This run uses the ASAP7 PDK with modified .lib files. The gates' delay, capacitance and power values were changed, so the results differ from those of the original ASAP7. The other PDK files (.lef, .gds, wire RC) are unchanged.

[config.mk]
export PLATFORM = asap7
export DESIGN_NAME = imem_loader
export DESIGN_NICKNAME = d
export VERILOG_FILES = /design/src/rtl/tinychip_pkg.sv /design/src/rtl/xor_accumulator.sv /design/src/rtl/imem_loader.sv
export SDC_FILE = /design/constraint.sdc
export NUM_CORES = 1
export LEC_CHECK = 0
export ABC_CLOCK_PERIOD_IN_PS = 400
export BC_NLDM_LIB_FILES = /design/modified/asap7sc7p5t_AO_RVT_FF_nldm_211120.lib /design/modified/asap7sc7p5t_INVBUF_RVT_FF_nldm_220122.lib /design/modified/asap7sc7p5t_OA_RVT_FF_nldm_211120.lib /design/modified/asap7sc7p5t_SIMPLE_RVT_FF_nldm_211120.lib /design/modified/asap7sc7p5t_SEQ_RVT_FF_nldm_220123.lib
export BUFFER_PORTS_ARGS = -buffer_cell BUFx2_ASAP7_75t_R
export CORE_MARGIN = 2
export CORE_UTILIZATION = 53
export CORNER = BC
export CTS_BUF_LIST = BUFx4_ASAP7_75t_R
export DETAILED_ROUTE_END_ITERATION = 8
export PLACE_DENSITY_LB_ADDON = 0.15
export SLEW_MARGIN = 20
export SYNTH_ARGS = -nofsm -noshare
export SYNTH_HDL_FRONTEND = slang
export SYNTH_SLANG_ARGS = --single-unit
[constraint.sdc]
# times in ps, capacitances in fF
create_clock -name clk -period 400 [get_ports clk]
set_input_delay 20 -clock clk [delete_from_list [all_inputs] [get_ports clk]]
set_output_delay 20 -clock clk [all_outputs]
set_load 1 [all_outputs]
[src/rtl/tinychip_pkg.sv]
// Shared constants and state encoding for the tinychip instruction-memory loader.
package tinychip_pkg;

  localparam int ADDR_W  = 8;
  localparam int INSTR_W = 9;

  typedef enum logic [2:0] {
    ST_IDLE,
    ST_LO,
    ST_HI,
    ST_WRITE,
    ST_CHK,
    ST_DONE,
    ST_ERR
  } loader_state_t;

endpackage

[src/rtl/xor_accumulator.sv]
// Running XOR of accepted bytes; used as the program checksum when
// IMEM_LOADER_CHECKSUM_EN is defined.
module xor_accumulator (
  input  logic       clk,
  input  logic       reset,
  input  logic       clear,
  input  logic       enable,
  input  logic [7:0] data,
  output logic [7:0] sum
);

  always_ff @(posedge clk or negedge reset) begin
    if (!reset) begin
      sum <= 8'h00;
    end else if (clear) begin
      sum <= 8'h00;
    end else if (enable) begin
      sum <= sum ^ data;
    end
  end

endmodule

[src/rtl/imem_loader.sv]
// Loads a host byte stream into instruction memory as 9-bit words while holding the core.
// Optional feature: define IMEM_LOADER_CHECKSUM_EN to require a trailing XOR checksum byte.
module imem_loader
  import tinychip_pkg::*;
(
  input  logic               clk,
  input  logic               reset,
  input  logic               start,
  input  logic [ADDR_W:0]    prog_len,
  input  logic               byte_valid,
  input  logic [7:0]         byte_data,
  output logic               byte_ready,
  output logic               imem_we,
  output logic [ADDR_W-1:0]  imem_addr,
  output logic [INSTR_W-1:0] imem_wdata,
  output logic               core_hold,
  output logic               busy,
  output logic               done,
  output logic               err
);

  localparam logic [ADDR_W:0] MAX_LEN = {1'b1, {ADDR_W{1'b0}}};
  localparam logic [ADDR_W:0] ONE     = 1;

`ifdef IMEM_LOADER_CHECKSUM_EN
  localparam loader_state_t END_ST = ST_CHK;
`else
  localparam loader_state_t END_ST = ST_DONE;
`endif

  loader_state_t   state, next_state;
  logic [ADDR_W:0] count, len_reg;
  logic [7:0]      lo_byte;
  logic            hi_bit;
  logic            load_start, take_lo, take_hi, advance, last_instr;

  assign last_instr = (count == len_reg - ONE);

  always_ff @(posedge clk or negedge reset) begin
    if (!reset) state <= ST_IDLE;
    else        state <= next_state;
  end

`ifdef IMEM_LOADER_CHECKSUM_EN
  logic [7:0] sum;

  xor_accumulator u_csum (
    .clk    (clk),
    .reset  (reset),
    .clear  (load_start),
    .enable (take_lo | take_hi),
    .data   (byte_data),
    .sum    (sum)
  );
`endif

  always_comb begin
    next_state = state;
    byte_ready = 1'b0;
    load_start = 1'b0;
    take_lo    = 1'b0;
    take_hi    = 1'b0;
    advance    = 1'b0;
    case (state)
      ST_IDLE, ST_DONE, ST_ERR: begin
        if (start) begin
          if (prog_len > MAX_LEN) begin
            next_state = ST_ERR;
          end else begin
            load_start = 1'b1;
            next_state = (prog_len == '0) ? END_ST : ST_LO;
          end
        end
      end
      ST_LO: begin
        byte_ready = 1'b1;
        if (byte_valid) begin
          take_lo    = 1'b1;
          next_state = ST_HI;
        end
      end
      ST_HI: begin
        byte_ready = 1'b1;
        if (byte_valid) begin
          // Only bit 0 of the high byte is meaningful; anything else aborts the load.
          if (byte_data[7:1] != 7'd0) begin
            next_state = ST_ERR;
          end else begin
            take_hi    = 1'b1;
            next_state = ST_WRITE;
          end
        end
      end
      ST_WRITE: begin
        if (last_instr) begin
          next_state = END_ST;
        end else begin
          advance    = 1'b1;
          next_state = ST_LO;
        end
      end
`ifdef IMEM_LOADER_CHECKSUM_EN
      ST_CHK: begin
        byte_ready = 1'b1;
        if (byte_valid) next_state = (byte_data == sum) ? ST_DONE : ST_ERR;
      end
`endif
      default: next_state = ST_IDLE;
    endcase
  end

  always_ff @(posedge clk or negedge reset) begin
    if (!reset) begin
      count   <= '0;
      len_reg <= '0;
      lo_byte <= 8'h00;
      hi_bit  <= 1'b0;
    end else begin
      if (load_start) begin
        count   <= '0;
        len_reg <= prog_len;
      end else if (advance) begin
        count <= count + ONE;
      end
      if (take_lo) lo_byte <= byte_data;
      if (take_hi) hi_bit  <= byte_data[0];
    end
  end

  assign imem_we    = (state == ST_WRITE);
  assign imem_addr  = count[ADDR_W-1:0];
  assign imem_wdata = {hi_bit, lo_byte};
  assign busy       = (state == ST_LO) || (state == ST_HI) ||
                      (state == ST_WRITE) || (state == ST_CHK);
  assign done       = (state == ST_DONE);
  assign err        = (state == ST_ERR);
  assign core_hold  = (state != ST_DONE);

endmodule

[asap7_excerpts/config.mk]
# From asap7/config.mk (excerpt)
# The design's config.mk overrides what is set with ?=.
export DONT_USE_CELLS          = *x1p*_ASAP7* *xp*_ASAP7*
export DONT_USE_CELLS          += SDF* ICG*
export IO_PLACER_H             ?= M4
export IO_PLACER_V             ?= M5
export MIN_ROUTING_LAYER       ?= M2
export MIN_CLK_ROUTING_LAYER   ?= M4
export MAX_ROUTING_LAYER       ?= M7
[asap7_excerpts/tech.lef]
# From asap7/lef/asap7_tech_1x_201209.lef (excerpt)
LAYER M1
  TYPE ROUTING ;
  DIRECTION VERTICAL ;
  PITCH 0.036 ;
  WIDTH 0.018 ;
END M1
LAYER M2
  TYPE ROUTING ;
  DIRECTION HORIZONTAL ;
  WIDTH 0.018 ;
  PITCH 0.045 0.036 ;
END M2
LAYER M3
  TYPE ROUTING ;
  DIRECTION VERTICAL ;
  PITCH 0.036 ;
  WIDTH 0.018 ;
END M3
LAYER M4
  TYPE ROUTING ;
  DIRECTION HORIZONTAL ;
  PITCH 0.048 ;
  WIDTH 0.024 ;
END M4
LAYER M5
  TYPE ROUTING ;
  DIRECTION VERTICAL ;
  PITCH 0.048 ;
  WIDTH 0.024 ;
END M5
LAYER M6
  TYPE ROUTING ;
  DIRECTION HORIZONTAL ;
  PITCH 0.064 ;
  WIDTH 0.032 ;
END M6
LAYER M7
  TYPE ROUTING ;
  DIRECTION VERTICAL ;
  PITCH 0.064 ;
  WIDTH 0.032 ;
  TYPE ROUTING ;
  DIRECTION VERTICAL ;
END M7
# From asap7/lef/asap7sc7p5t_28_R_1x_220121a.lef (excerpt)
SITE asap7sc7p5t
  CLASS CORE ;
  SIZE 0.054 BY 0.270 ;
END asap7sc7p5t
[asap7_excerpts/setRC.tcl]
# From asap7/setRC.tcl (excerpt)
# Resistance in kohm and capacitance in fF, per um of wire. Final timing uses extracted values instead.
set_layer_rc -layer M2 -resistance 4.62311E-02 -capacitance 1.84542E-01
set_layer_rc -layer M3 -resistance 3.63251E-02 -capacitance 1.53955E-01
set_layer_rc -layer M4 -resistance 2.03083E-02 -capacitance 1.89434E-01
set_layer_rc -layer M5 -resistance 1.93005E-02 -capacitance 1.71593E-01
set_layer_rc -layer M6 -resistance 1.18619E-02 -capacitance 1.76146E-01
set_layer_rc -layer M7 -resistance 1.25311E-02 -capacitance 1.47030E-01
set_wire_rc -signal -resistance 3.23151E-02 -capacitance 1.73323E-01
set_wire_rc -clock -resistance 5.13971E-02 -capacitance 1.44549E-01
[asap7_excerpts/modified/cells.lib]
/* Modified .lib (not the original ASAP7 values) */
/* Excerpt of the modified library that the flow read. It holds, for a selection of cell families,
   the type with the most instances after synthesis of the first run. Some cells of the worst setup
   path after synthesis of the first run are included. Delay tables are given for some arcs of that
   path, cut to the rows and columns near its slews and loads. Of an arc's conditions, only those
   that set its delay on the path are kept. Further tables are examples, with their first few index
   points only. Units and nominal conditions, the same in each file, are given once. Other cells,
   attributes and tables are omitted. */
/* /design/modified/asap7sc7p5t_AO_RVT_FF_nldm_211120.lib (modified) */
library (asap7sc7p5t_AO_RVT_FF_nldm_211120) {
  delay_model : table_lookup;
  capacitive_load_unit (1,ff);
  leakage_power_unit : "1pW";
  time_unit : "1ps";
  voltage_unit : "1V";
  nom_voltage : 0.77;
  lu_table_template (delay_template_7x7_x1) {
    variable_1 : input_net_transition;
    variable_2 : total_output_net_capacitance;
  }
  power_lut_template (power_template_7x7_x1) {
    variable_1 : input_transition_time;
    variable_2 : total_output_net_capacitance;
  }
  cell (AO21x1_ASAP7_75t_R) {
    area : 0.08748;
    leakage_power () {
      value : 110.72;
    }
    pin (Y) {
      direction : output;
      function : "(A1 * A2) + (B)";
      max_capacitance : 46.08;
      internal_power () {
        related_pin : "B";
        when : "(!A1 * !A2)";
        rise_power (power_template_7x7_x1) {
          index_1 ("5, 10, 20");
          index_2 ("0.72, 1.44, 2.88");
          values ( \
            "0.0847028, 0.0886876, 0.0921434", \
            "0.0806358, 0.0839147, 0.0874915", \
            "0.0782544, 0.0812267, 0.0850041" \
          );
        }
      }
    }
    pin (A1) {
      direction : input;
      capacitance : 0.452606;
    }
    pin (A2) {
      direction : input;
      capacitance : 0.462946;
    }
    pin (B) {
      direction : input;
      capacitance : 0.463158;
    }
  }
  cell (AO32x1_ASAP7_75t_R) {
    area : 0.11664;
    pin (Y) {
      direction : output;
      function : "(A1 * A2 * A3) + (B1 * B2)";
      max_capacitance : 46.08;
      timing () {
        related_pin : "A3";
        timing_sense : positive_unate;
        timing_type : combinational;
        when : "(A1 * A2 * B1 * !B2)";
        cell_fall (delay_template_7x7_x1) {
          index_1 ("5, 10");
          index_2 ("0.72, 1.44, 2.88");
          values ( \
            "16.138, 17.9661, 21.0032", \
            "17.0095, 18.8416, 21.8937" \
          );
        }
      }
    }
    pin (A1) {
      direction : input;
      capacitance : 0.405831;
    }
    pin (A2) {
      direction : input;
      capacitance : 0.342908;
    }
    pin (A3) {
      direction : input;
      capacitance : 0.377737;
    }
    pin (B1) {
      direction : input;
      capacitance : 0.354714;
    }
    pin (B2) {
      direction : input;
      capacitance : 0.323455;
    }
  }
}
/* /design/modified/asap7sc7p5t_INVBUF_RVT_FF_nldm_220122.lib (modified) */
library (asap7sc7p5t_INVBUF_RVT_FF_nldm_211120) {
  lu_table_template (delay_template_7x7_x1) {
    variable_1 : input_net_transition;
    variable_2 : total_output_net_capacitance;
  }
  cell (BUFx2_ASAP7_75t_R) {
    area : 0.0729;
    leakage_power () {
      value : 65.2339;
    }
    pin (Y) {
      direction : output;
      function : "A";
      max_capacitance : 92.16;
    }
    pin (A) {
      direction : input;
      capacitance : 0.525108;
    }
  }
  cell (BUFx3_ASAP7_75t_R) {
    area : 0.08748;
    pin (Y) {
      direction : output;
      function : "A";
      max_capacitance : 92.16;
      timing () {
        related_pin : "A";
        timing_sense : positive_unate;
        timing_type : combinational;
        cell_rise (delay_template_7x7_x1) {
          index_1 ("5, 10");
          index_2 ("1.44, 2.88");
          values ( \
            "8.58333, 9.82032", \
            "9.71457, 10.9354" \
          );
        }
      }
    }
    pin (A) {
      direction : input;
      capacitance : 0.631097;
    }
  }
  cell (INVx1_ASAP7_75t_R) {
    area : 0.04374;
    leakage_power () {
      value : 22.8313;
    }
    pin (Y) {
      direction : output;
      function : "!A";
      max_capacitance : 46.08;
      timing () {
        related_pin : "A";
        timing_sense : negative_unate;
        timing_type : combinational;
        cell_rise (delay_template_7x7_x1) {
          index_1 ("5, 10");
          index_2 ("0.72, 1.44, 2.88");
          values ( \
            "3.39772, 4.68966, 7.21948", \
            "4.36463, 5.78979, 8.30821" \
          );
        }
      }
    }
    pin (A) {
      direction : input;
      capacitance : 0.492276;
    }
  }
}
/* /design/modified/asap7sc7p5t_OA_RVT_FF_nldm_211120.lib (modified) */
library (asap7sc7p5t_OA_RVT_FF_nldm_211120) {
  lu_table_template (delay_template_7x7_x1) {
    variable_1 : input_net_transition;
    variable_2 : total_output_net_capacitance;
  }
  cell (OA211x2_ASAP7_75t_R) {
    area : 0.11664;
    pin (Y) {
      direction : output;
      function : "(A1 * B * C) + (A2 * B * C)";
      max_capacitance : 92.16;
      timing () {
        related_pin : "A1";
        timing_sense : positive_unate;
        timing_type : combinational;
        cell_rise (delay_template_7x7_x1) {
          index_1 ("5, 10, 20");
          index_2 ("1.44, 2.88");
          values ( \
            "19.359, 22.2435", \
            "20.7787, 23.5675", \
            "23.5121, 26.3686" \
          );
        }
      }
    }
    pin (A1) {
      direction : input;
      capacitance : 0.459991;
    }
    pin (A2) {
      direction : input;
      capacitance : 0.484856;
    }
    pin (B) {
      direction : input;
      capacitance : 0.371464;
    }
    pin (C) {
      direction : input;
      capacitance : 0.380172;
    }
  }
  cell (OAI21x1_ASAP7_75t_R) {
    area : 0.11664;
    leakage_power () {
      value : 72.3439;
    }
    pin (Y) {
      direction : output;
      function : "(!A1 * !A2) + (!B)";
      max_capacitance : 46.08;
    }
    pin (A1) {
      direction : input;
      capacitance : 1.05333;
    }
    pin (A2) {
      direction : input;
      capacitance : 0.917082;
    }
    pin (B) {
      direction : input;
      capacitance : 1.17206;
    }
  }
}
/* /design/modified/asap7sc7p5t_SIMPLE_RVT_FF_nldm_211120.lib (modified) */
library (asap7sc7p5t_SIMPLE_RVT_FF_nldm_250407) {
  lu_table_template (delay_template_7x7) {
    variable_1 : input_net_transition;
    variable_2 : total_output_net_capacitance;
  }
  power_lut_template (power_template_7x7) {
    variable_1 : input_transition_time;
    variable_2 : total_output_net_capacitance;
  }
  cell (AND3x1_ASAP7_75t_R) {
    area : 0.08748;
    cell_leakage_power : 98.0131;
    leakage_power () {
      value : 98.0131;
    }
    pin (Y) {
      direction : output;
      function : "(A * B * C)";
      max_capacitance : 46.08;
      timing () {
        related_pin : "A";
        timing_sense : positive_unate;
        timing_type : combinational;
        cell_rise (delay_template_7x7) {
          index_1 ("5, 10, 20");
          index_2 ("0.72, 1.44");
          values ( \
            "9.29995, 10.8114", \
            "10.0414, 11.5444", \
            "11.511, 13.022" \
          );
        }
      }
    }
    pin (A) {
      direction : input;
      capacitance : 0.516124;
    }
    pin (B) {
      direction : input;
      capacitance : 0.483833;
    }
    pin (C) {
      direction : input;
      capacitance : 0.509879;
    }
  }
  cell (NAND2x1_ASAP7_75t_R) {
    area : 0.08748;
    cell_leakage_power : 100.041;
    leakage_power () {
      value : 100.041;
    }
    pin (Y) {
      direction : output;
      function : "(!A) + (!B)";
      max_capacitance : 46.08;
      timing () {
        related_pin : "A";
        timing_sense : negative_unate;
        timing_type : combinational;
        cell_rise (delay_template_7x7) {
          index_1 ("5, 10");
          index_2 ("0.72, 1.44, 2.88");
          values ( \
            "5.58356, 7.02518, 9.8275", \
            "6.76367, 8.2139, 11.0353" \
          );
        }
      }
    }
    pin (A) {
      direction : input;
      capacitance : 1.03582;
    }
    pin (B) {
      direction : input;
      capacitance : 1.03733;
    }
  }
  cell (NOR2x1_ASAP7_75t_R) {
    area : 0.08748;
    cell_leakage_power : 61.4697;
    leakage_power () {
      value : 61.4697;
    }
    pin (Y) {
      direction : output;
      function : "(!A * !B)";
      max_capacitance : 46.08;
      timing () {
        related_pin : "A";
        timing_sense : negative_unate;
        timing_type : combinational;
        cell_rise (delay_template_7x7) {
          index_1 ("5, 10");
          index_2 ("0.72, 1.44, 2.88");
          values ( \
            "6.24663, 7.9858, 11.3874", \
            "7.36866, 9.16334, 12.5819" \
          );
        }
      }
      internal_power () {
        related_pin : "B";
        rise_power (power_template_7x7) {
          index_1 ("5, 10, 20");
          index_2 ("0.72, 1.44");
          values ( \
            "0.396288, 0.405447", \
            "0.386106, 0.393701", \
            "0.384307, 0.38816" \
          );
        }
      }
    }
    pin (A) {
      direction : input;
      capacitance : 0.751714;
    }
    pin (B) {
      direction : input;
      capacitance : 0.761891;
    }
  }
  cell (OR4x1_ASAP7_75t_R) {
    area : 0.10206;
    cell_leakage_power : 90.1429;
    leakage_power () {
      value : 90.1429;
    }
    pin (Y) {
      direction : output;
      function : "(A) + (B) + (C) + (D)";
      max_capacitance : 46.08;
    }
    pin (A) {
      direction : input;
      capacitance : 0.446712;
    }
    pin (B) {
      direction : input;
      capacitance : 0.417279;
    }
    pin (C) {
      direction : input;
      capacitance : 0.416387;
    }
    pin (D) {
      direction : input;
      capacitance : 0.428701;
    }
  }
  cell (OR5x1_ASAP7_75t_R) {
    area : 0.11664;
    pin (Y) {
      direction : output;
      function : "(A) + (B) + (C) + (D) + (E)";
      max_capacitance : 46.08;
      timing () {
        related_pin : "E";
        timing_sense : positive_unate;
        timing_type : combinational;
        cell_fall (delay_template_7x7) {
          index_1 ("10, 20");
          index_2 ("0.72, 1.44");
          values ( \
            "30.0798, 33.0253", \
            "31.4324, 34.3802" \
          );
        }
      }
    }
    pin (A) {
      direction : input;
      capacitance : 0.385791;
    }
    pin (B) {
      direction : input;
      capacitance : 0.355285;
    }
    pin (C) {
      direction : input;
      capacitance : 0.353922;
    }
    pin (D) {
      direction : input;
      capacitance : 0.354198;
    }
    pin (E) {
      direction : input;
      capacitance : 0.381921;
    }
  }
  cell (TIEHIx1_ASAP7_75t_R) {
    area : 0.04374;
    cell_leakage_power : 0.691877;
    leakage_power () {
      value : 0.691877;
    }
    pin (H) {
      direction : output;
      function : "1";
    }
  }
  cell (XOR2x1_ASAP7_75t_R) {
    area : 0.17496;
    pin (Y) {
      direction : output;
      function : "(A * !B) + (!A * B)";
      max_capacitance : 46.08;
      timing () {
        related_pin : "B";
        timing_sense : positive_unate;
        timing_type : combinational;
        when : "!A";
        cell_fall (delay_template_7x7) {
          index_1 ("20, 40, 80");
          index_2 ("0.72, 1.44, 2.88");
          values ( \
            "16.6081, 17.7613, 19.7024", \
            "20.5051, 21.7009, 23.7119", \
            "26.0918, 27.3623, 29.4674" \
          );
        }
      }
    }
    pin (A) {
      direction : input;
      capacitance : 1.22432;
    }
    pin (B) {
      direction : input;
      capacitance : 1.22178;
    }
  }
  cell (XOR2x2_ASAP7_75t_R) {
    area : 0.16038;
    cell_leakage_power : 205.036;
    leakage_power () {
      value : 205.036;
    }
    pin (Y) {
      direction : output;
      function : "(A * !B) + (!A * B)";
      max_capacitance : 92.16;
    }
    pin (A) {
      direction : input;
      capacitance : 0.716995;
    }
    pin (B) {
      direction : input;
      capacitance : 0.778853;
    }
  }
}
/* /design/modified/asap7sc7p5t_SEQ_RVT_FF_nldm_220123.lib (modified) */
library (asap7sc7p5t_SEQ_RVT_FF_nldm_220123) {
  lu_table_template (delay_template_7x7) {
    variable_1 : input_net_transition;
    variable_2 : total_output_net_capacitance;
  }
  power_lut_template (passive_power_template_7x1) {
    variable_1 : input_transition_time;
  }
  cell (DFFASRHQNx1_ASAP7_75t_R) {
    area : 0.37908;
    leakage_power () {
      value : 204.018;
    }
    pin (QN) {
      direction : output;
      function : "IQN";
      max_capacitance : 46.08;
      timing () {
        related_pin : "CLK";
        timing_sense : non_unate;
        timing_type : rising_edge;
        cell_fall (delay_template_7x7) {
          index_1 ("5, 10");
          index_2 ("2.88, 5.76, 11.52");
          values ( \
            "27.1188, 32.7061, 41.7169", \
            "28.0108, 33.5964, 42.6069" \
          );
        }
      }
    }
    pin (CLK) {
      direction : input;
      capacitance : 0.4629;
      internal_power () {
        when : "(!D * !RESETN * !SETN * !QN)";
        rise_power (passive_power_template_7x1) {
          index_1 ("5, 10");
          values ( \
            "0.21408, 0.210982" \
          );
        }
      }
    }
    pin (D) {
      direction : input;
      capacitance : 0.573555;
    }
    pin (RESETN) {
      direction : input;
      capacitance : 0.738676;
    }
    pin (SETN) {
      direction : input;
      capacitance : 1.0713;
    }
    ff (IQN,IQNN) {
      clear : "!SETN";
      clocked_on : "CLK";
      next_state : "!D";
      preset : "!RESETN";
    }
  }
}
(results with the modified .lib)
* After elaboration in Yosys (flattened, before gate mapping)
Index checks and enable logic that the tools add are counted.
** Storage, ports and cells
- Memory bits (writable) :: 0
- Flip-flop bits (word level) :: 30
- Latch bits :: 0
- ROM bits :: 0
- Memories :: 0
- Output and inout bits :: 23
- Word-level logic and storage cells :: 50
- Bits of input ports :: 21
** Operators by class
- Muxes and demuxes :: 21
- Magnitude comparators :: 1
- Shift-type cells :: 0
- Equal/unequal tests :: 11
- Bitwise operators :: 0
- $mul :: 0
- Divide/modulo/power cells :: 0
- Add/subtract/negate cells :: 2
- Reduce and logical (&&, ||, !) cells :: 10
** Operator list (count)
- 2-to-1 mux 3 bit :: 7
- 2-to-1 mux 9 bit :: 2
- one-hot mux 3 bit (4 select lines) :: 1
- 2-to-1 mux 1 bit :: 11
- adder 9 x 1 -> 9 bit (second input constant) :: 1
- == test 3 bit (second input constant) :: 3
- == test 9 bit :: 1
- > comparator 9 bit (second input constant) :: 1
- logical NOT 9 bit :: 1
- subtractor 9 x 1 -> 9 bit (second input constant) :: 1
- nonzero test 7 bit :: 1
- == test 3 x 2 -> 1 bit (second input constant) :: 2
- inequality test 2 bit (second input constant) :: 3
- == test 3 x 1 -> 1 bit (second input constant) :: 1
- logical NOT 3 bit :: 1
- logical OR 1 bit :: 3
- inequality test 3 bit (second input constant) :: 1
- AND reduction 3 bit :: 1
- OR reduction 3 bit :: 1
- nonzero test 2 bit :: 1
- OR reduction 2 bit :: 1

* Longest topological paths before layout
Gate-level depths: netlist of the first run.
- Depth in word-level cells :: 6
- Gate-level depth with buffers :: 9

* Worst setup path after synthesis of the first run
OpenSTA, ideal clock, no wires.
- Path type :: register to register
- From :: register count[2]
- To :: register count[3]
- Path slack :: 241.3 ps
- Required time :: 391.7 ps
- Arrival :: 150.4 ps
- Path buffers :: 3
- Stages on the path, launching flop included :: 9
- Cell sequence :: DFFASRHQNx1 > XOR2x1 > OR5x1 > AO32x1 > AOI211x1 > BUFx6f > BUFx6f > OA211x2 > BUFx3
** Between the ends
- Word-level cells in the longest chain between the ends :: 4
- Elaborated cells on any way between the ends :: 7
- Those cells by class :: add/sub: 1; eq/ne: 1; mux: 4; reduce/logical: 1
** Ends and longest elaborated chain
- from (decl) :: line imem_loader.sv:32 : logic [ADDR_W:0] count, len_reg;
- from (signal assigned) :: line imem_loader.sv:123 : count <= count + ONE;
- branches (longest 4 deep; another with adder 9 x 1 -> 9 bit)
Several ways; the timed one is not identified. The select of a mux whose other input is x is not followed.
A chain may end at the register's enable or synchronous reset.

* Worst setup path in the final report of the first run
- From :: register count[2]
- To :: register count[7]
The elaborated chain is that of the path after synthesis.

* The excerpt's cells in the synthesized netlist of the first run
** Instances and area
- DFFASRHQNx1 :: count 30, area of all instances 11.372 µm²
- INVx1 :: count 29, area of all instances 1.268 µm²
- AO21x1 :: count 22, area of all instances 1.925 µm²
- NOR2x1 :: count 19, area of all instances 1.662 µm²
- BUFx2 :: count 17, area of all instances 1.239 µm²
- OR4x1 :: count 10, area of all instances 1.021 µm²
- OAI21x1 :: count 9, area of all instances 1.050 µm²
- AND3x1 :: count 8, area of all instances 0.700 µm²
- NAND2x1 :: count 6, area of all instances 0.525 µm²
- XOR2x2 :: count 5, area of all instances 0.802 µm²
- OA211x2 :: count 4, area of all instances 0.467 µm²
- BUFx3 :: count 4, area of all instances 0.350 µm²
- OR5x1 :: count 3, area of all instances 0.350 µm²
- XOR2x1 :: count 1, area of all instances 0.175 µm²
- AO32x1 :: count 1, area of all instances 0.117 µm²
- TIEHIx1 :: count 1, area of all instances 0.044 µm²
- other types (15) :: count 49, area of all instances 5.861 µm²
- total :: count 218, area of all instances 28.927 µm²

* Cell delays on the worst setup path before layout of the first run
OpenSTA, ideal clock, no wires.
** Start of the path
- Path type :: register to register
- Launch clock arrival :: 0.0 ps
** Arc by arc
- DFFASRHQNx1 :: timing arc CLK to QN, edge in and out rise to fall, input transition 0.0 ps, load 4.90 fF, arc delay 30.1 ps, arrival at the output 30.1 ps
- XOR2x1 :: timing arc B to Y, edge in and out fall to fall, input transition 21.1 ps, load 0.80 fF, arc delay 16.9 ps, arrival at the output 47.1 ps
- OR5x1 :: timing arc E to Y, edge in and out fall to fall, input transition 10.1 ps, load 0.38 fF, arc delay 28.7 ps, arrival at the output 75.8 ps
- AO32x1 :: timing arc A3 to Y, edge in and out fall to fall, input transition 8.8 ps, load 0.77 fF, arc delay 16.9 ps, arrival at the output 92.7 ps
- AOI211x1 :: timing arc C to Y, edge in and out fall to rise, input transition 6.7 ps, load 1.21 fF, arc delay 8.2 ps, arrival at the output 100.9 ps
- BUFx6f :: timing arc A to Y, edge in and out rise to rise, input transition 13.3 ps, load 7.13 fF, arc delay 11.8 ps, arrival at the output 112.7 ps
- BUFx6f :: timing arc A to Y, edge in and out rise to rise, input transition 7.9 ps, load 7.10 fF, arc delay 10.7 ps, arrival at the output 123.4 ps
- OA211x2 :: timing arc A1 to Y, edge in and out rise to rise, input transition 7.8 ps, load 0.63 fF, arc delay 18.5 ps, arrival at the output 141.9 ps
- BUFx3 :: timing arc A to Y, edge in and out rise to rise, input transition 7.8 ps, load 0.57 fF, arc delay 8.5 ps, arrival at the output 150.4 ps
** End of the path
- Arrival :: 150.4 ps
- Required time :: 391.7 ps
- Path slack :: 241.3 ps

(results with the modified .lib)
==> results of run 1 <==
worst max path at each step:
stage                         startpoint              endpoint  slack [ps]  cells after the start
floorplan           count[2]$_DFFE_PN0P_  count[3]$_DFFE_PN0P_         241                      8
global placement    count[2]$_DFFE_PN0P_  count[7]$_DFFE_PN0P_         205                      6
detailed placement  count[2]$_DFFE_PN0P_  count[7]$_DFFE_PN0P_         200                      6
CTS                 count[2]$_DFFE_PN0P_  count[7]$_DFFE_PN0P_         199                      6
global route        count[2]$_DFFE_PN0P_  count[7]$_DFFE_PN0P_         194                      6
finish              count[2]$_DFFE_PN0P_  count[7]$_DFFE_PN0P_         200                      6
cell type report:
cell class	instances	area, um2
well taps	52	1.516
tie cells	30	1.312
clock inverters	3	0.1750
clock buffers	5	0.5103
flip-flops and latches	30	11.37
repair buffers	43	3.135
fillers	295	17.82
inverters	29	1.268
multi-input cells	133	14.07
cell usage in the layout (no fill, tap or decap), types with 4 or more instances in the layout:
cell type / instances
DFFASRHQNx1: 30
AND3x1: 8
TIEHIx1: 30
OR3x1: 9
NAND2x1: 6
XOR2x2: 5
AO21x1: 22
OAI21x1: 9
BUFx4: 5
AOI21x1: 6
BUFx2: 43
AND2x2: 6
OR4x1: 10
XNOR2x2: 4
INVx1: 30
OR2x2: 4
NOR2x1: 19
OA211x2: 4
metrics by stage:
| stage | cell area [um2] | hold WS [ps] | power (W) | instances | util (%) |
|---|---|---|---|---|---|
| 6_report | 33.36 | 2.250 | 0.0005374 | 325 | 65.19 |
| 5_1_grt | 33.36 | 0.9086 | 0.0005686 | 325 | 65.19 |
| 4_1_cts | 33.36 | 1.817 | 0.0005412 | 325 | 65.19 |
| 3_5_place_dp | 32.67 | 28.91 | 0.0004652 | 317 | 63.85 |
| 3_3_place_gp | 32.67 | 28.58 | 0.0004627 | 317 | 63.85 |
| 2_1_floorplan | 30.20 | 10.20 | 0.0004283 | 247 | - |
cells by family (layout without fill, tap and decap cells):
| family | count (synthesis) | count (layout) |
|---|---|---|
| AO/OA/AOI/OAI | 49 | 49 |
| XOR/XNOR | 13 | 13 |
| AND/OR/NAND/NOR | 71 | 71 |
| flip-flops | 30 | 30 |
| other | 1 | 30 |
| buffers and inverters | 54 | 80 |
power by group:
part / switching, W / internal, W / leakage (nW) / total [W]
sequential: 0.0000520 / 0.000107 / 3.55 / 0.000159
combinational: 0.000133 / 0.000171 / 14.5 / 0.000304
clock: 0.0000371 / 0.0000379 / 0.354 / 0.0000750
metal layers:
| metal | up-vias | wire [um] |
|---|---|---|
| M3 | 105 | 240 |
| M7 | - | 0 |
| M2 | 1024 | 190 |
| M5 | 0 | 35 |
| M4 | 30 | 55 |
| M1 | 785 | - |
| M6 | 0 | 0 |
==> summary.md, run 1 <==
| Metric | Value |
|---|---|
| Status | `finished clean` |
| Largest net degree at the start of global routing | `31` |
| Endpoints failing hold | `0` |
| Final #Nets | `293` |
| Share of layout cells above drive strength 1 | `28.21%` |
| Gr usage total | `5.280%` |
| Post-synth top area cell | `DFFASRHQNx1` |
| Main area contributors after synthesis | `DFFASRHQNx1, AO21x1, NOR2x1` |
| Crit. End Element | `flip-flop` |
| Seq/Total Area, Yosys | `39.31%` |
| DRT iter0 DRCs | `52` |
| Crit-path slowest cell | `AOI211x1` |
| Synth top cells by count | `DFFASRHQNx1, INVx1, AO21x1, NOR2x1, BUFx2` |
| Reg2Reg Depth | `6` |
| TNS Setup | `0 ps` |
| Max-Slew Margin vs Limit | `64.80%` |
| Xor/xnor share of the synthesized area | `7.409%` |
| Post-synth top flop | `DFFASRHQNx1` |
| Post-Route WL | `521 um` |
| Worst-case vdd ir drop | `3.495 mV` |
| Gates resized, CTS repair | `0` |
| Worst Setup Start Kind | `flip-flop` |
| Leakage | `18.42 nW` |
| M3 Usage GRT | `9.831%` |
| Port Buffers | `43` |
| CP peak stage delay | `45 ps` |
| Power Dens Cells | `16110 mW/mm2` |
| WP buf/inv | `0` |
| Count leader, synth | `DFFASRHQNx1` |
| Maxcap violations | `0` |
| Clk pin slew, worst setup/hold paths | `11 ps` |
| Worst EP required | `420 ps` |
| Final HPWL DP | `415.7 um` |
| Crit-path cells | `XOR2x1 > OR5x1 > AO32x1 > AOI211x1 > OA21x2 > OA21x2` |
| Yosys reg bits | `30` |
| Grt total ovfl | `0` |
| Critical R2R Launch | `count[2]$_DFFE_PN0P_` |
| Final period utilization | `50.03%` |
| Critical path's top delay family | `compound AO/OA/AOI/OAI gates` |
| Ant diodes | `0` |
| WHS Path Cells | `2` |
| Vias in the first global route | `1859` |
| Setup Skew | `1.564 ps` |
| Async set or reset register ratio after synthesis | `100.0%` |
| CTS root buffer | `BUFx4` |
| CTS tree | `done` |
| Crit-path max FO | `18` |
| Die span in x | `11.39 um` |
| Pre-antenna DRT Iters | `4` |
| Post-Syn Area | `28.93 um2` |
| Die height | `11.39 um` |
| Min Tclk post-route | `200.1 ps` |
| M2 GRT Util | `11.25%` |
| H-tree depth | `2` |
| CP Class | `flip-flop to flip-flop` |
| ANT nets after route | `0` |
| Via/cell ratio | `5.982` |
| Bufs on Longest Clock Path | `2` |
| RSZ-0062 raised after global routing | `false` |
| Setup Fix Bufs, Post-CTS | `0` |
| Worst hold start | `prog_len[7]` |
| Final Setup Violations | `0` |
| Worst R2R Setup Slack | `200 ps` |
| Largest family of logic cells by synthesized area | `simple AND/OR/NAND/NOR gates` |
| Io pins | `44` |
| FP Rows | `26` |
| Placer's final routability congestion estimate | `0.5493` |
| Synth top area share | `39.31%` |
| Initial Util | `56.52%` |
| Area growth syn-to-layout | `15.32%` |
| Hold worst-path end | `len_reg[7]$_DFFE_PN0P_` |
| Clk sink count | `30` |
| Area of the core | `51.18 um2` |
| Final WS setup | `199.9 ps` |
| Syn_area_per_cell | `0.1327 um2` |
| Complex-gate fraction of the synthesized area | `18.20%` |
| Slew @ Worst Pin | `112.6 ps` |
| Worst hold path type | `primary input to flip-flop` |
| Total number of vias | `1944` |
| Grt peak-use layer | `M2` |
| Total CTS buffers | `5` |
| Simple-gate area share of the yosys netlist | `23.03%` |
| CP arrival | `221 ps` |
| M4 Use GR | `2.727%` |
| Yosys cell types | `31` |
| Post-Syn Instances | `218` |
| CTS Hold Bufs | `0` |
| Synth warnings | `1` |
| Adder-cell area share of the yosys netlist | `0%` |
| Worst-Skew Late Latency | `29 ps` |
| Pre-CTS setup slack | `200.4 ps` |
| Die area | `129.7 um2` |
| Cell mode on critical path | `OA21x2` |
| Pins Over Slew Limit | `0` |
| Fmax | `4997 MHz` |
| First-pass GRT wire length | `871 um` |
| End of the worst register-to-register path | `count[7]$_DFFE_PN0P_` |
| Drt drc | `0` |
| Avg WL per Cell | `1.603 um` |
(Power assumes the default switching activity.)
==> run 2, diff against run 1 <==
--- a/config.mk
+++ b/config.mk
@@ -5,7 +5,8 @@
 export SDC_FILE = /design/constraint.sdc
 export NUM_CORES = 1
 export LEC_CHECK = 0
-export ABC_CLOCK_PERIOD_IN_PS = 400
+export ABC_AREA = 1
+export ABC_CLOCK_PERIOD_IN_PS = 165
 export BC_NLDM_LIB_FILES = /design/modified/asap7sc7p5t_AO_RVT_FF_nldm_211120.lib /design/modified/asap7sc7p5t_INVBUF_RVT_FF_nldm_220122.lib /design/modified/asap7sc7p5t_OA_RVT_FF_nldm_211120.lib /design/modified/asap7sc7p5t_SIMPLE_RVT_FF_nldm_211120.lib /design/modified/asap7sc7p5t_SEQ_RVT_FF_nldm_220123.lib
 export BUFFER_PORTS_ARGS = -buffer_cell BUFx2_ASAP7_75t_R
 export CORE_MARGIN = 2
==> constraint.sdc (replaced) <==
# times in ps, capacitances in fF
create_clock -name clk -period 165 [get_ports clk]
set_input_delay 8.25 -clock clk [delete_from_list [all_inputs] [get_ports clk]]
set_output_delay 8.25 -clock clk [all_outputs]
set_load 1 [all_outputs]
(results with the modified .lib)
==> summary.md, run 2 <==
| Metric | Value |
|---|---|
| Layout Cells excl Fill | `427 (+31%)` |
| Vias in the first global route | `2390 (+29%)` |
| Final period utilization | `90.70% (+41 points)` |
| Clk sink count | `30 (unchanged)` |
| Fmax | `6682 MHz (+34%)` |
| Clock power frac | `13.7% (-0.3 points)` |
| Via/cell ratio | `5.705 (-4.6%)` |
| Crit-path max FO | `22 (+4)` |
| Bufs on Longest Clock Path | `2 (unchanged)` |
| M3 Usage GRT | `12.02% (+2.2 points)` |
| Worst hold path type | `primary input to async pin` |
| Area growth syn-to-layout | `23.55%` |
| M2 GRT Util | `11.21% (-0.036 points)` |
| First-pass GRT wire length | `1.064 mm (+22%)` |
| Area of the core | `59.60 um2 (+16%)` |
| Synth top area share | `33.96% (-5.4 points)` |
| M4 Use GR | `3.029% (+0.30 points)` |
| Async set or reset register ratio after synthesis | `100.0% (unchanged)` |
| Initial Util | `56.19% (-0.34 points)` |
| Grt total ovfl | `0 (unchanged)` |
| Setup Skew | `1.953 ps (+0.3888 ps)` |
| Max-Slew Margin vs Limit | `77.39% (+13 points)` |
| Grt peak-use layer | `M3` |
| Drt drc | `0 (unchanged)` |
| Io pins | `44 (unchanged)` |
| Crit-path cells | `XOR2x2 > OA21x2 > INVx1 > NOR2x1 > AND2x2 > INVx1 > NAND3x1 > NAND2x2` |
| Count leader, synth | `INVx1` |
| ANT nets after route | `0 (unchanged)` |
| Sw frac | `47.90% (+6.6 points)` |
| Crit-path slowest cell | `DFFASRHQNx1` |
| Post-Syn Instances | `271 (+24%)` |
| Placer's final routability congestion estimate | `0.5464 (-0.53%)` |
| Slew @ Worst Pin | `72.37 ps (-40.27 ps)` |
| Port Buffers | `43 (unchanged)` |
| Cell mode on critical path | `INVx1` |
| RSZ-0062 raised after global routing | `false` |
| Sw Pwr | `0.0007183 W (+220%)` |
| Die span in x | `11.95 um (+4.9%)` |
| Yosys cell types | `27 (-13%)` |
| Final HPWL DP | `501.7 um (+21%)` |
| Post-synth top flop | `DFFASRHQNx1` |
| H-tree depth | `2 (unchanged)` |
| CP peak stage delay | `31 ps (-13 ps)` |
| Final #Nets | `391 (+33%)` |
| Fillers | `349 (+18%)` |
| WP buf/inv | `2 (+2)` |
| Largest net degree at the start of global routing | `31 (unchanged)` |
| Pins Over Slew Limit | `0 (unchanged)` |
| Crit. End Element | `flip-flop` |
| Status | `finished clean` |
| Clk pin slew, worst setup/hold paths | `12 ps (about the same)` |
| Seq/Total Area, Yosys | `33.96% (-5.4 points)` |
| CP arrival | `171 ps (-50 ps)` |
| Synth warnings | `1 (unchanged)` |
| P_int | `0.0007812 W (+150%)` |
| Worst-case vdd ir drop | `9.281 mV (+170%)` |
| Worst Setup Start Kind | `flip-flop` |
| TNS Setup | `0 ps (unchanged)` |
| CP Class | `flip-flop to flip-flop` |
| Post-Syn Area | `33.49 um2 (+16%)` |
| Leakage | `24.53 nW (+33%)` |
| CTS root buffer | `BUFx4` |
| Comb power frac | `61.8% (+5.3 points)` |
| DP Area | `37.95 um2 (+16%)` |
| Post-Route WL | `635 um (+22%)` |
| Synth top cells by count | `INVx1, AOI21x1, DFFASRHQNx1, NOR2x1, AO21x1` |
| Yosys reg bits | `30 (unchanged)` |
| Main area contributors after synthesis | `DFFASRHQNx1, AOI21x1, NOR2x1` |
| Commonest non-fill, non-tap cell in the layout | `BUFx2` |
| FP Rows | `28 (+7.7%)` |
| Avg WL per Cell | `1.487 um (-7.2%)` |
| Syn_area_per_cell | `0.1236 um2 (-6.9%)` |
| Pre-antenna DRT Iters | `2 (-2)` |
| Worst-Skew Late Latency | `30 ps (about the same)` |
| Min Tclk post-route | `149.7 ps (-50.45 ps)` |
| Share of layout cells above drive strength 1 | `32.61% (+4.4 points)` |
| M2 wire length | `233 um (+23%)` |
| Final Setup Violations | `0 (unchanged)` |
| CTS tree | `done` |
| Ant diodes | `0 (unchanged)` |
| Post-synth top area cell | `DFFASRHQNx1` |
| Commonest non-fill, non-tap cells in the layout | `BUFx2, INVx1, AOI21x1` |
| Maxcap violations | `0 (unchanged)` |
| M4 WL | `65 um (+18%)` |
| Die height | `11.95 um (+4.9%)` |
| Critical path's top delay family | `simple AND/OR/NAND/NOR gates` |
| Endpoints failing hold | `0 (unchanged)` |
| Total CTS buffers | `5 (unchanged)` |
| Power Dens Cells | `36240 mW/mm2 (+120%)` |
| Worst EP required | `186 ps (-234 ps)` |
| Gr usage total | `5.710% (+0.43 points)` |
| Final instance area | `41.38 um2 (+24%)` |
| Hold slack | `2.209 ps (-0.04100 ps)` |
| Reg power frac | `24.5% (-5.0 points)` |
| Die area | `142.8 um2 (+10%)` |
| Routed length on M3 | `314 um (+31%)` |
| DRT iter0 DRCs | `25 (-52%)` |
| DP Cell Count | `383 (+21%)` |
| Total number of vias | `2436 (+25%)` |
## run 2: changes by cell type after synthesis, moves of 5 or more
| cell | delta |
|---|---|
| INVx1 | +23 |
| INVx2 | +5 |
| OR4x1 | -10 |
| AOI21x1 | +31 |
| BUFx2 | -5 |
| NAND3x1 | +5 |
| AND3x1 | +11 |
| NAND2x1 | +8 |
| NOR2x2 | +10 |
| OAI21x1 | -8 |
| OR3x1 | -9 |
| NOR2x1 | +11 |
## run 2: power groups by stage
stage / combinational, W / clock [W] / sequential, W
final: 0.000926 / 0.000206 / 0.000368
after global routing: 0.000985 / 0.000216 / 0.000378
after CTS: 0.000935 / 0.000207 / 0.000369
after detailed placement: 0.000907 / 0 / 0.000371
after global placement: 0.000898 / 0 / 0.000370
after floorplan: 0.000812 / 0 / 0.000350
## run 2: per-stage QoR
step / power [W] / util [%] / worst slack [ps]
after floorplan: 0.001162 / - / 20.46
after global placement: 0.001268 / 63.67 / 20.87
after detailed placement: 0.001278 / 63.67 / 17.58
after CTS: 0.001511 / 69.42 / 15.67
after global routing: 0.001579 / 69.42 / 10.19
final: 0.001500 / 69.42 / 15.35
## run 2: worst register-to-register path: stages, from the launching register on
cell and delay, ps:
DFFASRHQNx1 31, XOR2x2 19, OA21x2 21, INVx1 6, NOR2x1 12, AND2x2 23, INVx1 14, NAND3x1 8
NAND2x2 7
## run 2: kinds of logic (layout without fill, tap and decap cells)
group | Yosys count | count (layout) | share of synthesized area, %
flip-flops | 30 | 30 | 33.96
AO/OA/AOI/OAI | 62 | 62 | 20.29
AND/OR/NAND/NOR | 100 | 100 | 31.08
buffers and inverters | 74 | 145 | 12.63
XOR/XNOR | 4 | 4 | 1.916
other | 1 | 30 | 0.1306
## run 2: final cells by class
class	instances	area (um2)	share of cell area, %
Clock buffer	5	0.5103	1.233
Inverter	57	2.566	6.202
Clock inverter	3	0.2916	0.7047
Timing Repair Buffer	80	5.847	14.13
Sequential cell	30	11.37	27.48
Tie cell	30	1.312	3.171
Tap cell	56	1.633	3.946
Multi-Input combinational cell	166	17.85	43.13
## run 2: path summary, 6_finish.rpt
kind,slack (ps),from,endpoint,cells after the start
max,15,state[1]$_DFFE_PN0P_,count[8]$_DFFE_PN0P_,8
min,2,reset,count[3]$_DFFE_PN0P_,2
max reg2reg,15,state[1]$_DFFE_PN0P_,count[8]$_DFFE_PN0P_,8
min reg2reg,29,state[1]$_DFFE_PN0P_,state[1]$_DFFE_PN0P_,1
max in group asynchronous,148,reset,lo_byte[0]$_DFFE_PN0P_,2
min in group clk,5,byte_valid,hi_bit$_DFFE_PN0P_,4
## run 2: timing repair
| item | 4_1_cts | 5_1_grt |
|---|---|---|
| gates resized for setup | 0 | 0 |
| setup buffers | 0 | 0 |
| hold buffers | 36 | 0 |
| setup endpoints to repair | 0 | 0 |
| endpoints found under the hold margin | 48 | 0 |
## run 2: routing by layer
| layer | up-vias | part of all wire, % |
|---|---|---|
| M7 | - | 0 |
| M6 | 0 | 0 |
| M5 | 0 | 3.3 |
| M4 | 23 | 10 |
| M3 | 99 | 49 |
| M2 | 1300 | 37 |
| M1 | 1014 | - |
==> run 3, diff against run 2 <==
--- a/config.mk
+++ b/config.mk
@@ -12,7 +12,7 @@
 export CORE_MARGIN = 2
 export CORE_UTILIZATION = 53
 export CORNER = BC
-export CTS_BUF_LIST = BUFx4_ASAP7_75t_R
+export CTS_BUF_LIST = BUFx8_ASAP7_75t_R
 export DETAILED_ROUTE_END_ITERATION = 8
 export PLACE_DENSITY_LB_ADDON = 0.15
 export SLEW_MARGIN = 20
(results with the modified .lib)
==> summary.md, run 3 (same netlist as run 2, synthesis figures left out) <==
| Metric | Value |
|---|---|
| Io pins | `44 (unchanged)` |
| Pwr Total | `0.001567 W (+4.5%)` |
| First-pass GRT wire length | `1.051 mm (-1.2%)` |
| Clock power frac | `18.3% (+4.6 points)` |
| H-tree depth | `2 (unchanged)` |
| Pre-CTS setup slack | `17.58 ps (unchanged)` |
| Slew @ Worst Pin | `75.09 ps (+2.725 ps)` |
| Port Buffers | `43 (unchanged)` |
| CTS tree | `done` |
| Crit-path max FO | `22 (unchanged)` |
| Initial Util | `56.19% (unchanged)` |
| CP arrival | `167 ps (-4 ps)` |
| CP Class | `flip-flop to flip-flop` |
| Die height | `11.95 um (unchanged)` |
| CTS root buffer | `BUFx8` |
| DRT iter0 DRCs | `46 (+84%)` |
| Sw frac | `45.95% (-1.9 points)` |
| Gr usage total | `5.700% (-0.010 points)` |
| Ant diodes | `0 (unchanged)` |
| Worst-Skew Late Latency | `26 ps (-4 ps)` |
| TNS Setup | `0 ps (unchanged)` |
| Worst hold path type | `primary input to flip-flop` |
| Commonest non-fill, non-tap cells in the layout | `BUFx2, INVx1, AOI21x1` |
| Bufs on Longest Clock Path | `2 (unchanged)` |
| Drt drc | `0 (unchanged)` |
| Min Tclk post-route | `149.4 ps (-0.2088 ps)` |
| Fillers | `356 (+2.0%)` |
| Clk pin slew, worst setup/hold paths | `8 ps (-3 ps)` |
| Endpoints failing hold | `0 (unchanged)` |
| Reg power frac | `23.6% (-0.9 points)` |
| Status | `finished clean` |
| Commonest non-fill, non-tap cell in the layout | `BUFx2` |
| Pins Over Slew Limit | `0 (unchanged)` |
| Final Setup Violations | `0 (unchanged)` |
| Gates resized, CTS repair | `0 (unchanged)` |
| Setup Skew | `1.140 ps (-0.8122 ps)` |
| Worst-case vdd ir drop | `7.546 mV (-19%)` |
| Vias in the first global route | `2312 (-3.3%)` |
| RSZ-0062 raised after global routing | `false` |
| Largest net degree at the start of global routing | `31 (unchanged)` |
| Area growth syn-to-layout | `20.72%` |
| Leakage | `24.15 nW (-1.6%)` |
| Final WS setup | `15.55 ps (+0.2088 ps)` |
| Share of layout cells above drive strength 1 | `29.18% (-3.4 points)` |
| Final period utilization | `90.57% (-0.13 points)` |
| Avg WL per Cell | `1.535 um (+3.3%)` |
| Grt total ovfl | `0 (unchanged)` |
| Clk sink count | `30 (unchanged)` |
| ANT nets after route | `0 (unchanged)` |
| Core Util, Final | `67.83% (-1.6 points)` |
| Crit. End Element | `flip-flop` |
| Via/cell ratio | `5.782 (+1.4%)` |
| Placer's final routability congestion estimate | `0.5464 (unchanged)` |
| Final HPWL DP | `501.7 um (unchanged)` |
| Die span in x | `11.95 um (unchanged)` |
| Post-Route WL | `628 um (-1.1%)` |
| Total CTS buffers | `5 (unchanged)` |
| P_int | `0.0008470 W (+8.4%)` |
| Pre-antenna DRT Iters | `3 (+1)` |
| Max-Slew Margin vs Limit | `76.53% (-0.85 points)` |
| Area of the core | `59.60 um2 (unchanged)` |
| Worst Setup Start Kind | `flip-flop` |
| Die area | `142.8 um2 (unchanged)` |
| Worst EP required | `182 ps (-4 ps)` |
| Total number of vias | `2365 (-2.9%)` |
| Comb power frac | `58.2% (-3.6 points)` |
| Power Dens Cells | `38760 mW/mm2 (+7.0%)` |
| Sw Pwr | `0.0007202 W (+0.26%)` |
| Fmax | `6691 MHz (+0.14%)` |
| Final #Nets | `373 (-4.6%)` |
| FP Rows | `28 (unchanged)` |
| Maxcap violations | `0 (unchanged)` |
-- run 3: worst paths after layout --
check | from | to | slack [ps] | cells past startpoint
worst min-delay path | byte_valid | hi_bit$_DFFE_PN0P_ | 0.8 | 3
min in group asynchronous | reset | count[3]$_DFFE_PN0P_ | 5 | 2
worst min register to register | state[1]$_DFFE_PN0P_ | state[1]$_DFFE_PN0P_ | 29 | 1
worst max-delay path | state[1]$_DFFE_PN0P_ | count[8]$_DFFE_PN0P_ | 16 | 8
max in group asynchronous | reset | lo_byte[4]$_DFFE_PN0P_ | 143 | 2
worst max register to register | state[1]$_DFFE_PN0P_ | count[8]$_DFFE_PN0P_ | 16 | 8
-- run 3: power groups by stage --
stage	sequential, W	combinational (W)	clock [W]
after floorplan	0.000350	0.000812	0
after CTS	0.000370	0.000921	0.000289
after global routing	0.000379	0.000971	0.000298
after detailed placement	0.000371	0.000907	0
after global placement	0.000370	0.000898	0
final	0.000369	0.000911	0.000286
-- run 3: repair_timing --
action / 4_1_cts / 5_1_grt
hold endpoints to repair: 26 / 0
hold buffers: 18 / 0
setup buffers: 0 / 0
-- run 3: area by class of cell --
type / instances / area, um2 / share of cell area [%]
clock buffer: 5 / 0.8748 / 2.164
tap: 56 / 1.633 / 4.039
clock inverter: 3 / 0.2916 / 0.7212
multi-input combinational: 166 / 17.85 / 44.14
inverter: 57 / 2.566 / 6.347
tie: 30 / 1.312 / 3.246
timing repair buffer: 62 / 4.534 / 11.22
sequential: 30 / 11.37 / 28.13
-- run 3: metal layers --
layer | global-route usage, % | wire (um) | vias up
M1 | - | - | 978
M2 | 11.57 | 237 | 1265
M3 | 11.60 | 309 | 97
M4 | 3.029 | 61 | 25
M5 | 1.585 | 21 | 0
M6 | 0 | 0 | 0
M7 | 0 | 0 | -
-- run 3: worst max-delay path, cell delays in order (launching register included) --
cell and delay [ps]:
DFFASRHQNx1 31, XOR2x2 19, OA21x2 21, INVx1 5, NOR2x1 12, AND2x2 23
INVx1 13, NAND3x1 8, NAND2x2 6
-- run 3: metrics by stage --
| stage | instances | hold slack [ps] | instance area (um2) |
|---|---|---|---|
| global placement | 383 | 20.69 | 37.95 |
| CTS | 409 | 0.6530 | 40.43 |
| global route | 409 | 0.4167 | 40.43 |
| finish | 409 | 0.8413 | 40.43 |
| detailed placement | 383 | 20.87 | 37.95 |
| floorplan | 300 | -1.554 | 34.76 |
